==> src/rtl/trg_mon_pkg.sv <==
// Shared definitions for the trigger monitor frame builder.
// Holds the FSM state encoding, default frame/window constants and the
// CRC-16-CCITT word update used when TRG_MON_CRC_EN is defined.
package trg_mon_pkg;

    localparam int unsigned WORD_W = 16;
    localparam int unsigned ADDR_W = 8;

    localparam logic [ADDR_W-1:0] DEF_ADDR_FIRST = 8'h02;
    localparam logic [ADDR_W-1:0] DEF_ADDR_LAST  = 8'h22;
    localparam logic [WORD_W-1:0] DEF_HDR_WORD   = 16'hEB90;

    localparam logic [WORD_W-1:0] CRC_POLY = 16'h1021;
    localparam logic [WORD_W-1:0] CRC_INIT = 16'hFFFF;

    typedef enum logic [2:0] {
        ST_IDLE     = 3'd0,
        ST_HDR      = 3'd1,
        ST_SEQ      = 3'd2,
        ST_RD_ISSUE = 3'd3,
        ST_RD_WAIT  = 3'd4,
        ST_DATA     = 3'd5,
        ST_CSUM     = 3'd6
    } state_e;

    // CRC-16-CCITT update over one 16-bit word, MSB first, no reflection.
    function automatic logic [WORD_W-1:0] crc16_word(input logic [WORD_W-1:0] crc,
                                                     input logic [WORD_W-1:0] data);
        logic [WORD_W-1:0] c;
        c = crc;
        for (int i = WORD_W - 1; i >= 0; i--) begin
            if (c[WORD_W-1] ^ data[i]) begin
                c = {c[WORD_W-2:0], 1'b0} ^ CRC_POLY;
            end else begin
                c = {c[WORD_W-2:0], 1'b0};
            end
        end
        return c;
    endfunction

endpackage

==> src/rtl/trg_mon_csum.sv <==
// Frame check-word accumulator.
// Build option: TRG_MON_CRC_EN selects CRC-16-CCITT (init FFFF); otherwise
// a modulo-2^16 sum.
// Ports:
//   clk_in, rst_in : clock, async active-high reset (accumulator -> 0)
//   clr_in         : restart accumulation for a new frame
//   add_in         : fold word_in into the accumulator this cycle
//   word_in        : word to accumulate
//   csum_out       : current accumulator value
module trg_mon_csum
    import trg_mon_pkg::*;
(
    input  logic              clk_in,
    input  logic              rst_in,
    input  logic              clr_in,
    input  logic              add_in,
    input  logic [WORD_W-1:0] word_in,
    output logic [WORD_W-1:0] csum_out
);

    logic [WORD_W-1:0] acc_q;
    logic [WORD_W-1:0] acc_d;
    logic [WORD_W-1:0] acc_init;
    logic [WORD_W-1:0] acc_next;

`ifdef TRG_MON_CRC_EN
    assign acc_init = CRC_INIT;
    assign acc_next = crc16_word(acc_q, word_in);
`else
    assign acc_init = '0;
    assign acc_next = WORD_W'(acc_q + word_in);
`endif

    // Clear wins over add; they never coincide in the frame FSM.
    always_comb begin
        acc_d = acc_q;
        if (clr_in) begin
            acc_d = acc_init;
        end else if (add_in) begin
            acc_d = acc_next;
        end
    end

    always_ff @(posedge clk_in or posedge rst_in) begin
        if (rst_in) begin
            acc_q <= '0;
        end else begin
            acc_q <= acc_d;
        end
    end

    assign csum_out = acc_q;

endmodule

==> src/rtl/trg_mon_frame_builder.sv <==
// Monitor readout sequencer: reads the monitor bank across
// [ADDR_FIRST, ADDR_LAST] and emits a valid/ready framed stream:
// header, sequence number, data words, check word (tx_last_out).
// Build option: TRG_MON_CRC_EN (check word is CRC-16-CCITT instead of sum).
// Ports:
//   clk_in, rst_in          : clock, async active-high reset
//   mon_req_in              : frame request (pulse or level)
//   rd_out, rd_addr_out     : bank read strobe / address
//   mon_data_in             : bank data, valid the cycle after rd_out
//   tx_data_out/valid/ready/last : outbound frame stream
//   busy_out                : frame in progress
//   frame_cnt_out           : completed frames (wraps)
//   req_drop_cnt_out        : dropped requests (saturates)
module trg_mon_frame_builder
    import trg_mon_pkg::*;
#(
    parameter logic [ADDR_W-1:0] ADDR_FIRST = DEF_ADDR_FIRST,
    parameter logic [ADDR_W-1:0] ADDR_LAST  = DEF_ADDR_LAST,
    parameter logic [WORD_W-1:0] HDR_WORD   = DEF_HDR_WORD
) (
    input  logic              clk_in,
    input  logic              rst_in,
    input  logic              mon_req_in,
    output logic              rd_out,
    output logic [ADDR_W-1:0] rd_addr_out,
    input  logic [WORD_W-1:0] mon_data_in,
    output logic [WORD_W-1:0] tx_data_out,
    output logic              tx_valid_out,
    input  logic              tx_ready_in,
    output logic              tx_last_out,
    output logic              busy_out,
    output logic [WORD_W-1:0] frame_cnt_out,
    output logic [WORD_W-1:0] req_drop_cnt_out
);

    state_e            state_q, state_d;
    logic [ADDR_W-1:0] addr_q, addr_d;
    logic              pend_q, pend_d;
    logic [WORD_W-1:0] frame_cnt_q, frame_cnt_d;
    logic [WORD_W-1:0] drop_cnt_q, drop_cnt_d;
    logic [WORD_W-1:0] tx_data_q, tx_data_d;
    logic              tx_valid_q, tx_valid_d;
    logic              tx_last_q, tx_last_d;
    logic              rd_q, rd_d;
    logic              busy_q, busy_d;

    logic              hs;
    logic              cs_clr, cs_add;
    logic [WORD_W-1:0] cs_word, cs_val;

    assign hs = tx_valid_q & tx_ready_in;

    trg_mon_csum u_csum (
        .clk_in   (clk_in),
        .rst_in   (rst_in),
        .clr_in   (cs_clr),
        .add_in   (cs_add),
        .word_in  (cs_word),
        .csum_out (cs_val)
    );

    // Next state, counters and registered outputs (decoded from state_d so
    // each output is aligned with the state it belongs to).
    always_comb begin
        state_d     = state_q;
        addr_d      = addr_q;
        pend_d      = pend_q;
        frame_cnt_d = frame_cnt_q;
        drop_cnt_d  = drop_cnt_q;
        tx_data_d   = tx_data_q;
        tx_valid_d  = 1'b0;
        tx_last_d   = 1'b0;
        rd_d        = 1'b0;
        busy_d      = 1'b0;
        cs_clr      = 1'b0;
        cs_add      = 1'b0;
        cs_word     = tx_data_q;

        // Requests during a frame: one is remembered, further ones counted.
        if (mon_req_in && (state_q != ST_IDLE)) begin
            if (!pend_q) begin
                pend_d = 1'b1;
            end else if (drop_cnt_q != 16'hFFFF) begin
                drop_cnt_d = WORD_W'(drop_cnt_q + 16'd1);
            end
        end

        unique case (state_q)
            ST_IDLE: begin
                if (mon_req_in || pend_q) begin
                    state_d = ST_HDR;
                    pend_d  = 1'b0;
                    addr_d  = ADDR_FIRST;
                    cs_clr  = 1'b1;
                end
            end
            ST_HDR: begin
                if (hs) state_d = ST_SEQ;
            end
            ST_SEQ: begin
                if (hs) begin
                    cs_add  = 1'b1;
                    state_d = ST_RD_ISSUE;
                end
            end
            ST_RD_ISSUE: begin
                state_d = ST_RD_WAIT;
            end
            ST_RD_WAIT: begin
                cs_add    = 1'b1;
                cs_word   = mon_data_in;
                tx_data_d = mon_data_in;
                state_d   = ST_DATA;
            end
            ST_DATA: begin
                if (hs) begin
                    if (addr_q == ADDR_LAST) begin
                        state_d = ST_CSUM;
                    end else begin
                        addr_d  = ADDR_W'(addr_q + 8'd1);
                        state_d = ST_RD_ISSUE;
                    end
                end
            end
            ST_CSUM: begin
                if (hs) begin
                    frame_cnt_d = WORD_W'(frame_cnt_q + 16'd1);
                    state_d     = ST_IDLE;
                end
            end
            default: begin
                state_d = ST_IDLE;
            end
        endcase

        busy_d = (state_d != ST_IDLE);
        unique case (state_d)
            ST_HDR: begin
                tx_valid_d = 1'b1;
                tx_data_d  = HDR_WORD;
            end
            ST_SEQ: begin
                tx_valid_d = 1'b1;
                tx_data_d  = frame_cnt_q;
            end
            ST_RD_ISSUE: begin
                rd_d = 1'b1;
            end
            ST_DATA: begin
                tx_valid_d = 1'b1;
            end
            ST_CSUM: begin
                // Last add happened in RD_WAIT, so the accumulator is final here.
                tx_valid_d = 1'b1;
                tx_last_d  = 1'b1;
                tx_data_d  = cs_val;
            end
            default: begin
            end
        endcase
    end

    always_ff @(posedge clk_in or posedge rst_in) begin
        if (rst_in) begin
            state_q     <= ST_IDLE;
            addr_q      <= ADDR_FIRST;
            pend_q      <= 1'b0;
            frame_cnt_q <= '0;
            drop_cnt_q  <= '0;
            tx_data_q   <= '0;
            tx_valid_q  <= 1'b0;
            tx_last_q   <= 1'b0;
            rd_q        <= 1'b0;
            busy_q      <= 1'b0;
        end else begin
            state_q     <= state_d;
            addr_q      <= addr_d;
            pend_q      <= pend_d;
            frame_cnt_q <= frame_cnt_d;
            drop_cnt_q  <= drop_cnt_d;
            tx_data_q   <= tx_data_d;
            tx_valid_q  <= tx_valid_d;
            tx_last_q   <= tx_last_d;
            rd_q        <= rd_d;
            busy_q      <= busy_d;
        end
    end

    assign rd_out           = rd_q;
    assign rd_addr_out      = addr_q;
    assign tx_data_out      = tx_data_q;
    assign tx_valid_out     = tx_valid_q;
    assign tx_last_out      = tx_last_q;
    assign busy_out         = busy_q;
    assign frame_cnt_out    = frame_cnt_q;
    assign req_drop_cnt_out = drop_cnt_q;

endmodule
==> config.mk <==
export PLATFORM = asap7
export DESIGN_NAME = trg_mon_frame_builder
export DESIGN_NICKNAME = d
export VERILOG_FILES = /design/src/rtl/trg_mon_pkg.sv /design/src/rtl/trg_mon_csum.sv /design/src/rtl/trg_mon_frame_builder.sv
export SDC_FILE = /design/constraint.sdc
export NUM_CORES = 1
export LEC_CHECK = 0
export BUFFER_PORTS_ARGS = -buffer_cell BUFx2_ASAP7_75t_R
export CELL_PAD_IN_SITES_DETAIL_PLACEMENT = 1
export CELL_PAD_IN_SITES_GLOBAL_PLACEMENT = 2
export CORE_MARGIN = 2
export CORE_UTILIZATION = 35
export CORNER = TC
export DETAILED_ROUTE_END_ITERATION = 8
export GPL_ROUTABILITY_DRIVEN = 0
export PLACE_DENSITY_LB_ADDON = 0.1
export SLEW_MARGIN = 20
export SYNTH_ARGS = -nofsm -noshare
export SYNTH_HDL_FRONTEND = slang
export SYNTH_SLANG_ARGS = --single-unit
==> constraint.sdc <==
# times in ps, capacitances in fF
create_clock -name clk_in -period 486 [get_ports clk_in]
set_clock_uncertainty 20 [all_clocks]
set_input_delay 48.6 -clock clk_in [delete_from_list [all_inputs] [get_ports clk_in]]
set_output_delay 48.6 -clock clk_in [all_outputs]
set_load 10 [all_outputs]
Word-level counts from Yosys, hierarchy flattened
Index checks and enable logic that the tools add are counted.

Bits in registers: 80. Input port bits: 20. Word-level logic and storage cells: 68.

Add/sub/neg operators: 4. Eq/ne operators: 16. Multiplexer cells: 25. Bitwise logic cells: 1. Reduce and logical (&&, ||, !) cells: 11.

Operator list (number): 16-bit 2-to-1 mux (3); 16-bit one-hot mux with 3 select lines (1); 16-bit by 1-bit adder with 16-bit output (second input constant) (2); 8-bit 2-to-1 mux (3); 3-bit one-hot mux with 7 select lines (1); 3-bit 2-to-1 mux (6); 16-bit adder (1); 16-bit inequality test (second input constant) (1); 8-bit one-hot mux with 2 select lines (1); 3-bit equality test (second input constant) (5); 3-bit by 2-bit equality test with 1-bit output (second input constant) (4); 1-bit 2-to-1 mux (9); 8-bit by 1-bit adder with 8-bit output (second input constant) (1); 8-bit by 6-bit equality test with 1-bit output (second input constant) (1); 3-bit by 1-bit equality test with 1-bit output (second input constant) (2); 2-bit inequality test (second input constant) (3); 3-bit nonzero test (2); 4-bit AND reduction (1); 2-bit nonzero test (2); 4-bit OR reduction (1); 3-bit zero test (1); 3-bit AND reduction (1); 1-bit one-hot mux with 2 select lines (1); 2-bit AND reduction (1); other kinds (3) (3).

Longest topological paths before layout
Gate-level depths: netlist of the first run.

Depth after elaboration: 7. Gate-level depth with buffers: 15.

Cells and area by module
Synthesis of the first run repeated with hierarchy kept, for this count alone.

Cells, all modules: 581. Area total of the unflattened synthesis: 77.361 µm².

Modules (own cells, without submodules): trg_mon_frame_builder (times used 1, cells each 376, area each 52.036 µm²); trg_mon_csum (times used 1, cells each 205, area each 25.325 µm²).

Worst setup path after synthesis of the first run
No wires, ideal clock.

Kind: register to register. Start: register state_q[1]. End: register u_csum.acc_q[10], in the netlist u_csum.csum_out[10]. Data arrival time: 464.9 ps. Required time: 444.4 ps. Setup slack: -20.5 ps. Stages on the path, launching flop included: 16. Buffers on the path: 2. Period minus slack after synthesis: 506.5 ps. Cells stage by stage: DFFASRHQNx1 > BUFx2 > AND2x2 > BUFx2 > AO21x1 > NAND2x1 > INVx1 > FAx1 > INVx1 > OR3x1 > AO31x2 > AND5x1 > OR4x1 > NAND3x1 > AND4x1 > AO221x1.

Longest elaborated chain between the ends: 5. Elaborated cells on any way between the ends: 10. Classes of those cells: add/sub (1); eq/ne (2); mux (5); reduce/logical (2).

Ends and longest elaborated chain: from (decl) (RTL line trg_mon_frame_builder.sv:36) `state_e state_q, state_d;`; from (signal assigned) (RTL line trg_mon_frame_builder.sv:176) `state_q <= state_d;`; 3-bit equality test (RTL line trg_mon_frame_builder.sv:88) `unique case (state_q)`; 16-bit 2-to-1 mux (RTL line trg_mon_frame_builder.sv:88); 16-bit adder (RTL line trg_mon_csum.sv:31) `assign acc_next = WORD_W'(acc_q + word_in);`; 16-bit 2-to-1 mux (RTL line trg_mon_csum.sv:39) `end else if (add_in) begin`; 16-bit 2-to-1 mux (RTL line trg_mon_csum.sv:37) `if (clr_in) begin`; to (signal assigned) (RTL line trg_mon_csum.sv:46) `acc_q <= '0;`; to (signal assigned) (RTL line trg_mon_csum.sv:48) `acc_q <= acc_d;`; to (decl) (RTL line trg_mon_csum.sv:21) `logic [WORD_W-1:0] acc_q;`.

Parallel ways exist; a longest one is shown, timed or not. The select of a mux whose other input is x is not followed. A chain may end at the register's enable or synchronous reset.

Worst setup path after layout of the first run
Start: register state_q[0]. End: register frame_cnt_q[14], in the netlist frame_cnt_out[14].

Longest elaborated chain between the ends: 2.

Ends and longest elaborated chain: 3-bit equality test (RTL line trg_mon_frame_builder.sv:88); 2-bit AND reduction (no line); to (signal assigned) (RTL line trg_mon_frame_builder.sv:179) `frame_cnt_q <= frame_cnt_d;`; to (decl) (RTL line trg_mon_frame_builder.sv:39) `logic [WORD_W-1:0] frame_cnt_q, frame_cnt_d;`.

Every way passes these cells.

==> results of run 1 <==
[placed cells by master, fill, tap and decap left out, types with 4 or more instances in the layout]
cell type and count:
AND2x2 32, AND3x1 25, AND4x1 5, AND5x1 4, AO21x1 73, AO31x2 7
AO32x1 6, AOI211x1 10, AOI21x1 10, AOI22x1 7, BUFx2 83, BUFx3 28
BUFx4 9, DFFASRHQNx1 80, INVx1 96, INVx2 4, MAJx2 7, NAND2x1 39
NAND3x1 10, NOR2x1 15, OA211x2 16, OA21x2 32, OAI21x1 36, OR2x2 8
OR3x1 48, OR4x1 12, OR5x1 6, TIEHIx1 80, XNOR2x2 30
[power by group through the flow]
stage	Sequential [W]	Combinational, W	Clock [W]
6_report	0.000288	0.000969	0.000140
5_1_grt	0.000292	0.00101	0.000149
4_1_cts	0.000289	0.000957	0.000142
3_5_place_dp	0.000295	0.000953	0
3_3_place_gp	0.000294	0.000948	0
2_1_floorplan	0.000281	0.000830	0
[worst reg2reg max path: cells and delay by family, from the launching register on]
family	cells	stage delay (ps)
flip-flops	1	72
XOR/XNOR	1	30
AND/OR/NAND/NOR	6	277
buffers and inverters	3	60
[final cells by class]
cell class	instances	area share, %
Clock inverter	6	0.896
Tap cell	116	3.25
Clock buffer	10	1.08
Sequential cell	80	29.1
Multi-Input combinational cell	463	49.1
Timing Repair Buffer	115	8.94
Inverter	100	4.26
Tie cell	80	3.36
[per-layer routing]
| metal | part of all wire (%) | up-vias | GRT usage, % | routed length [um] |
|---|---|---|---|---|
| M7 | 0 | - | 0 | 0 |
| M3 | 51 | 306 | 15.3 | 1210 |
| M5 | 2.8 | 0 | 1.60 | 68 |
| M6 | 0 | 0 | 0 | 0 |
| M1 | - | 2612 | - | - |
| M2 | 40 | 4024 | 16.3 | 953 |
| M4 | 6.7 | 59 | 2.31 | 161 |
[through the flow]
| stage | setup slack, ps | TNS [ps] | utilization [%] | power (W) | hold WS [ps] |
|---|---|---|---|---|---|
| after detailed placement | 11.9 | 0 | 40.7 | 0.00125 | 38.5 |
| final | 11.1 | 0 | 42.2 | 0.00140 | 5.15 |
| after floorplan | 2.90 | 0 | - | 0.00111 | 36.0 |
| after CTS | 11.8 | 0 | 41.6 | 0.00139 | 9.93 |
| after global placement | 22.2 | 0 | 40.7 | 0.00124 | 38.3 |
| after global routing | -5.92 | -8.39 | 42.2 | 0.00145 | 1.43 |
[what timing repair did]
action,in CTS,in global routing
hold buffers,2,2
hold endpoints to repair,1,12
endpoints found under the setup margin,0,2
setup buffers,0,7
resized for setup,0,2
[worst max-delay path by stage]
stage	start	endpoint	slack (ps)	cells after the start
2_1_floorplan	state_q[0]	u_csum.csum_out[10]	3	15
3_3_place_gp	state_q[1]	u_csum.csum_out[10]	22	13
3_5_place_dp	state_q[2]	u_csum.csum_out[10]	12	13
4_1_cts	state_q[2]	u_csum.csum_out[10]	12	13
5_1_grt	state_q[0]	u_csum.csum_out[10]	-6	13
6_report	state_q[0]	frame_cnt_out[14]	11	10
[sequential cells by signal, indices dropped and copies added (netlist names)]
register          count
tx_last_out           1
req_drop_cnt_out     16
busy_out              1
rd_addr_out           8
pend_q                1
rd_out                1
u_csum.csum_out      16
state_q               3
tx_valid_out          1
tx_data_out          16
frame_cnt_out        16
[logic make-up after synthesis]
| kind of cell | after synthesis | share of synthesized area [%] |
|---|---|---|
| compound gates | 213 | 28.2 |
| xor+xnor | 32 | 5.86 |
| fa+ha+maj | 8 | 1.28 |
| other cells | 1 | 0.0498 |
| buf+inv | 129 | 7.50 |
| flops | 80 | 34.5 |
| simple gates | 210 | 22.6 |
==> flow_summary.ini, run 1 <==
[grt]
grt_pass1_wl_mm = 3.65
grt_overflow_total = 0
grt_pass1_vias = 6583
grt_start_max_net_pins = 50
track_usage_pct = 7.32

[final_layout]
nFillCells = 1619
finalNetCount = 870
drive_gt1_share_pct = 33.3
n_antenna_cell = 0
finalNonFillerCells = 970
multi_input_area_sq_um = 51.1
area_delta_synth_final_pct = 18.6
regArea_sq_um = 30.3
fin_area_sq_um = 104

[floorplan]
row_count = 58
die_area_sq_um = 394
core_area_sq_um = 247
fp.dieW_um = 19.8
initial_core_util_pct = 35.6
ios = 80
die_h_um = 19.8

[hold_path]
hold_path_class = input pin to async pin

[timing]
final_hold_viol_count = 0
tightest_slew_ps = 128
relSlewSlack_pct = 60.1
final-setup-viol-count = 0
rsz0062_at_grt = yes
slew_viol_final = 0
timing.final.crit_share_pct = 97.7
period_needed_ps = 475
fmax_ghz = 2.11

[yosys]
synth_common_cells = INVx1 (98), DFFASRHQNx1 (80), AO21x1 (73)
synth_top_cell_area_share_pct = 34.5
yosys.area.top_type = DFFASRHQNx1
synthArstFlopShare_pct = 100
synth_area_leaders = DFFASRHQNx1 (35%), AO21x1 (7.3%), XNOR2x2 (5.5%), INVx1 (4.9%), OR3x1 (4.9%)
ys_ff_latch = 80
synth-main-ff-cell = DFFASRHQNx1
ys_types = 41
ys_seq_area_share_pct = 34.5
syn_area_per_cell_sq_um = 0.131
yosysWarnings = 1
syn_area_sq_um = 87.9
syn-instance-count = 673
synth.most_common_cell = INVx1

[critical_path]
path_delay_family = simple AND/OR/NAND/NOR gates
critPathCaptureType = register
regToRegEndpoint = frame_cnt_out[14]
reg2reg_slack_ps = 11
worst-r2r-cell-count = 10
critPathLaunchType = register
arrival_ps = 506
crit_fanout = 8
required_ps = 517
critPathSlowestCell = DFFASRHQNx1
reg2reg_from = state_q[0]
max_stage_delay_ps = 72
path_buf_inv = 3
criticalPathCategory = register to register
path_cells = BUFx3 -> BUFx3 -> INVx2 -> OR5x1 -> OR5x1 -> OR3x1 -> OR3x1 -> OR3x2 -> OR4x1 -> XNOR2x2

[placed_design]
dp_hpwl_mm = 1.87
port-buffer-count = 79
post-place-cells = 941
postPlaceCellArea_sq_um = 101

[clock_network]
clk_latency_ps = 69
numCtsBuffers = 9
cts.path.max_buffers = 2
cts-root-buf = BUFx4
cts_tree = built
cts_htree_levels = 3
clk_pin_slew_worst_paths_ps = 30
clock_sinks = 80

[power_and_ir_drop]
p_int_w = 0.000669
ir_drop_mv = 3.06
power.clock.fraction_pct = 10.0
power_density_nw_per_um2 = 13400
sw_frac_of_total_pct = 52.1
seqPwrFrac_pct = 20.6
power.switching_w = 0.000728
p_leak_nw = 79.3
comb_power_share_pct = 69.4

[run_status]
status = finished, final reports clean

[detailed_routing]
via_count = 7001
drc = 0
routedWlPerCell_um = 2.47
wl_mm = 2.39
ant_nets = 0
drtIter0Drc = 177
drt-pass1-iter-count = 2
vias_per_cell = 7.22

[run]
drv_cap = 0
(Power assumes the default switching activity.)
==> run 2, diff against run 1 <==
- SYNTH_HIERARCHICAL: unset -> 1
- SYNTH_MINIMUM_KEEP_SIZE: unset -> 0
==> run 2 against run 1 <==
  * Core utilization up 0.40 points
  * Final cell count shrank 12%
  * Sequential cell count unchanged
  * First-iteration DRC count fell by 23%
  * Critical path type unchanged
  * Maximum frequency grew 2.0%
  * Largest power group unchanged
  * Largest cell class unchanged
==> flow_summary.ini, run 2 <==
[critical_path]
critPathCaptureType = register
crit_fanout = 15
critPathLaunchType = register
arrival_ps = 497
criticalPathCategory = register to register
required_ps = 517
cp-startpoint = state_q[2]
reg2reg_from = state_q[2]

[timing]
relSlewSlack_pct = 53.1
final_hold_viol_count = 0
timing.hold.ws_ps = 5.13
fmax_ghz = 2.15
period_needed_ps = 466
tightest_slew_ps = 150
timing.final.crit_share_pct = 95.8
slew_viol_final = 0
final-setup-viol-count = 0
rsz0062_at_grt = no
tns_ps = 0

[final_layout]
fin_area_sq_um = 91.9
finalNonFillerCells = 857
utilization_pct = 42.6
area_delta_synth_final_pct = 18.8
drive_gt1_share_pct = 34.3
final_cell_mix = INVx1 (88), BUFx2 (82), DFFASRHQNx1 (80), TIEHIx1 (80), AO21x1 (61)
final_common_cell = INVx1
finalNetCount = 765
n_antenna_cell = 0

[detailed_routing]
vias_per_cell = 6.66
via_count = 5707
routedWlPerCell_um = 2.21
wl_mm = 1.89
drt-pass1-iter-count = 4
m2Wirelength_um = 786
m3WireLength_um = 911
highest_layer = M5
ant_nets = 0
route.m4.wl_um = 126
drc = 0
drtIter0Drc = 136

[hold_path]
holdCritStartpoint = mon_req_in
hold_path_class = input pin to register

[floorplan]
ios = 80
core_area_sq_um = 216
die_area_sq_um = 356
row_count = 54
die_h_um = 18.9
fp.dieW_um = 18.9
initial_core_util_pct = 35.9

[yosys]
synth_compound_area_share_pct = 18.4
synth_top_cell_area_share_pct = 39.2
syn_area_per_cell_sq_um = 0.133
ys_types = 44
synth.most_common_cell = INVx1
synthAdderAreaFrac_pct = 1.45
synth-xor-area-share_pct = 10.1
synth_area_leaders = DFFASRHQNx1 (39%), XNOR2x2 (7.3%), AO21x1 (7.1%), OR3x1 (5.1%), INVx1 (5.0%)
yosys.area.top_type = DFFASRHQNx1
ys_ff_latch = 80
ys_seq_area_share_pct = 39.2
synth_common_cells = INVx1 (89), DFFASRHQNx1 (80), AO21x1 (63)
syn_area_sq_um = 77.4
synthArstFlopShare_pct = 100
synth_comb_area_leader = simple AND/OR/NAND/NOR gates
syn-instance-count = 581
yosys.area_share.simple_pct = 23.0
yosysWarnings = 33
synth-main-ff-cell = DFFASRHQNx1

[grt]
grt_start_max_net_pins = 48
grt_pass1_vias = 5491
grt_overflow_total = 0
track_usage_pct = 6.37
grt_pass1_wl_mm = 2.94

[run_status]
status = finished, final reports clean

[clock_network]
cts.path.max_buffers = 2
clk_pin_slew_worst_paths_ps = 28
numCtsBuffers = 9
clock_sinks = 80
cts-root-buf = BUFx4
cts_tree = built
cts_htree_levels = 3
clk_latency_ps = 67

[placed_design]
post-place-cells = 838
postPlaceCellArea_sq_um = 89.3
port-buffer-count = 79
dp_hpwl_mm = 1.50

[power_and_ir_drop]
power_density_nw_per_um2 = 15200
ir_drop_mv = 2.94
p_leak_nw = 65.6

[run]
drv_cap = 0
run 2: cell types whose count changed after synthesis, moves of 6 or more:
cell,change
XNOR2x1,+6
OAI21x1,-22
AO31x2,-6
INVx1,-9
NAND2x1,-22
AOI211x1,-6
INVx2,+6
OA21x2,-21
NOR2x1,+7
NAND3x1,-9
AO21x1,-10
BUFx2,-14
run 2: routing by layer:
metal,vias to the layer above,track usage [%]
M7,-,0
M6,0,0
M5,0,2.03
M4,68,1.92
M3,257,12.6
M2,3194,14.4
M1,2188,-
run 2: power breakdown:
part           internal, W  leakage (nW)  switching (W)  total (W)
clock network    0.0000429          1.99      0.0000838   0.000127
logic             0.000407          50.0       0.000541   0.000948
registers         0.000257          13.6      0.0000683   0.000326
total             0.000707          65.6       0.000694    0.00140
run 2: cell families (layout without fill, tap and decap cells):
kind of cell	after synthesis	count (layout)
AOI/OAI and AO/OA	134	134
buffers and inverters	118	208
other	2	80
xor gates and xnor gates	48	48
DFF	80	80
and+or+nand+nor	191	191
adders and majority gates	8	8
run 2: path summary, 6_finish.rpt:
check | end | slack, ps | depth (start not counted)
setup / recovery | u_csum/csum_out[11] | 20 | 12
hold / removal | pend_q | 5 | 4
setup reg to reg | u_csum/csum_out[11] | 20 | 12
hold reg to reg | req_drop_cnt_out[15] | 40 | 1
max in group asynchronous | frame_cnt_out[9] | 316 | 5
min in group asynchronous | tx_data_out[0] | 7 | 4
run 2: critical path: stages (launching register included):
cell and delay (ps):
DFFASRHQNx1 66, INVx1 19, AND3x4 44, NOR2x1 15
AO21x2 36, XNOR2x1 31, AND2x2 30, AO32x1 32
AO21x1 28, AO21x1 37, XOR2x2 43, AND3x1 25
OA21x2 21
run 2: per-stage QoR:
stage	total power, W	worst slack [ps]
global placement	0.00128	18.3
floorplan	0.00116	-0.740
global route	0.00146	9.42
CTS	0.00141	4.74
detailed placement	0.00128	9.00
finish	0.00140	20.4
run 2: layout make-up:
cell class / instances / area [sq um]
repair buffers: 94 / 7.09
flip-flops and latches: 80 / 30.3
fillers: 1393 / 124
clock inverters: 7 / 1.36
inverters: 98 / 4.45
clock buffers: 9 / 0.919
multi-input cells: 381 / 41.1
well taps: 108 / 3.15
tie cells: 80 / 3.50
run 2: timing repair:
item,in CTS,in global routing
endpoints found under the hold margin,28,0
resized for setup,0,1
endpoints found under the setup margin,0,3
hold buffers,3,0
setup buffers,0,0
==> run 3, diff against run 2 <==
- CELL_PAD_IN_SITES_DETAIL_PLACEMENT: 1 -> 0
- CELL_PAD_IN_SITES_GLOBAL_PLACEMENT: 2 -> 1
- CORE_UTILIZATION: 35 -> 42
==> run 3 against run 2 <==
  * Sequential cell count is the same
  * Count of clock-buffer cells in the layout grew 3
  * Sequential power is essentially flat
  * Via count grew 0.18%
  * Routed wire length shrank 9.0%
  * First-iteration DRC count grew 37%
  * Register-to-register slack lost 4 ps
  * Largest cell class unchanged
  * Largest power group unchanged
==> flow_summary.ini, run 3 (synthesis gave the netlist of run 2 again) <==
[final_layout]
area_delta_synth_final_pct = 17.7
nFillCells = 967
final_common_cell = INVx1
multi_input_area_sq_um = 41.1
drive_gt1_share_pct = 34.1
n_antenna_cell = 0
regArea_sq_um = 30.3
finalNetCount = 765
utilization_pct = 51.0
final_cell_mix = INVx1 (88), BUFx2 (83), DFFASRHQNx1 (80), TIEHIx1 (80), AO21x1 (61)
fin_area_sq_um = 91.1

[critical_path]
arrival_ps = 497
required_ps = 514
criticalPathCategory = register to register
critPathCaptureType = register
crit_fanout = 18
reg2reg_slack_ps = 17
critPathLaunchType = register

[floorplan]
ios = 80
fp.dieW_um = 17.6
die_area_sq_um = 309
core_area_sq_um = 179
initial_core_util_pct = 43.3
row_count = 49
die_h_um = 17.6

[detailed_routing]
vias_per_cell = 6.77
wl_mm = 1.72
drt-pass1-iter-count = 3
drtIter0Drc = 186
drc = 0
m3WireLength_um = 822
route.m4.wl_um = 137
routedWlPerCell_um = 2.04
m2Wirelength_um = 698
ant_nets = 0
via_count = 5717

[run]
drv_cap = 0

[placed_design]
port-buffer-count = 79
dp_hpwl_mm = 1.37
pre_cts_ws_ps = 4.06
postPlaceCellArea_sq_um = 88.7

[timing]
layout_setup_ws_ps = 16.8
relSlewSlack_pct = 55.8
timing.hold.ws_ps = 8.34
tns_ps = 0
final_hold_viol_count = 0
final-setup-viol-count = 0
timing.final.crit_share_pct = 96.5
tightest_slew_ps = 142
period_needed_ps = 469
rsz0062_at_grt = no
fmax_ghz = 2.13
slew_viol_final = 0

[clock_network]
numCtsBuffers = 9
clk_latency_ps = 65
clk_pin_slew_worst_paths_ps = 25
cts-root-buf = BUFx4
cts_htree_levels = 3
cts.path.max_buffers = 2
clock_sinks = 80
postCtsSetupBuffers = 0
cts_tree = built

[grt]
grt_pass1_vias = 5204
grt_start_max_net_pins = 49
track_usage_pct = 6.83
grt_overflow_total = 0
grt_pass1_wl_mm = 2.71

[power_and_ir_drop]
p_leak_nw = 65.7
ir_drop_mv = 2.84
power.clock.fraction_pct = 8.7
seqPwrFrac_pct = 23.5
p_int_w = 0.000715
power_density_nw_per_um2 = 15200
comb_power_share_pct = 67.8
power.switching_w = 0.000670
sw_frac_of_total_pct = 48.4

[hold_path]
hold_path_class = input pin to async pin

[run_status]
status = finished, final reports clean
==> run 3: changes by cell type in the layout (fill, tap and decap cells not counted) <==
cell,delta
BUFx2,+1
INVx8,-1
CKINVDCx5p33,-3
BUFx16f,+1
BUFx3,-1
INVx3,-1
BUFx10,+1
BUFx8,+1
==> run 3: critical path, cell delays in order (launching register included) <==
cell and delay (ps):
DFFASRHQNx1 66, INVx1 19, AND3x4 47, BUFx3 43
AO21x1 46, XNOR2x2 45, AND2x2 25, AND2x2 21
AO21x1 30, XOR2x2 41, AND3x1 25, OA21x2 21
==> run 3: path summary, 6_finish.rpt <==
check	depth (start not counted)	end	start
max in group asynchronous	6	frame_cnt_out[14]	rst_in
hold reg to reg	1	req_drop_cnt_out[15]	req_drop_cnt_out[15]
setup / recovery	11	u_csum/csum_out[11]	state_q[2]
setup reg to reg	11	u_csum/csum_out[11]	state_q[2]
min in group clk_in	4	pend_q	mon_req_in
hold / removal	4	frame_cnt_out[4]	rst_in
==> run 3: repair_timing <==
action | CTS | global route
setup endpoints to repair | 1 | 0
hold endpoints to repair | 17 | 10
hold buffers | 2 | 1
resized for setup | 1 | 0
==> run 3: metrics by stage <==
step | total power (W) | std cells
after floorplan | 0.00116 | 659
after global placement | 0.00126 | 826
after detailed placement | 0.00127 | 826
after CTS | 0.00139 | 842
after global routing | 0.00144 | 845
final | 0.00139 | 845
==> run 3: area by class of cell <==
type                    instances  area share [%]
clock buffers                  12            1.50
clock inverters                 2           0.192
inverters                      98            4.88
multi-input cells             381            45.1
flip-flops and latches         80            33.3
well taps                      98            3.14
tie cells                      80            3.84
repair buffers                 94            8.04
==> run 3: per-layer routing <==
layer | vias up | share of wire (%) | track usage (%)
M3 | 282 | 48 | 13.1
M5 | 0 | 3.8 | 2.06
M1 | 2185 | - | -
M4 | 64 | 7.9 | 2.14
M7 | - | 0 | 0
M2 | 3186 | 40 | 16.1
M6 | 0 | 0 | 0
==> run 3: power by group through the flow <==
stage | logic, W | registers, W | clock network [W]
2_1_floorplan | 0.000833 | 0.000322 | 0
3_3_place_gp | 0.000934 | 0.000329 | 0
3_5_place_dp | 0.000938 | 0.000330 | 0
4_1_cts | 0.000941 | 0.000326 | 0.000123
5_1_grt | 0.000980 | 0.000331 | 0.000129
6_report | 0.000939 | 0.000326 | 0.000121
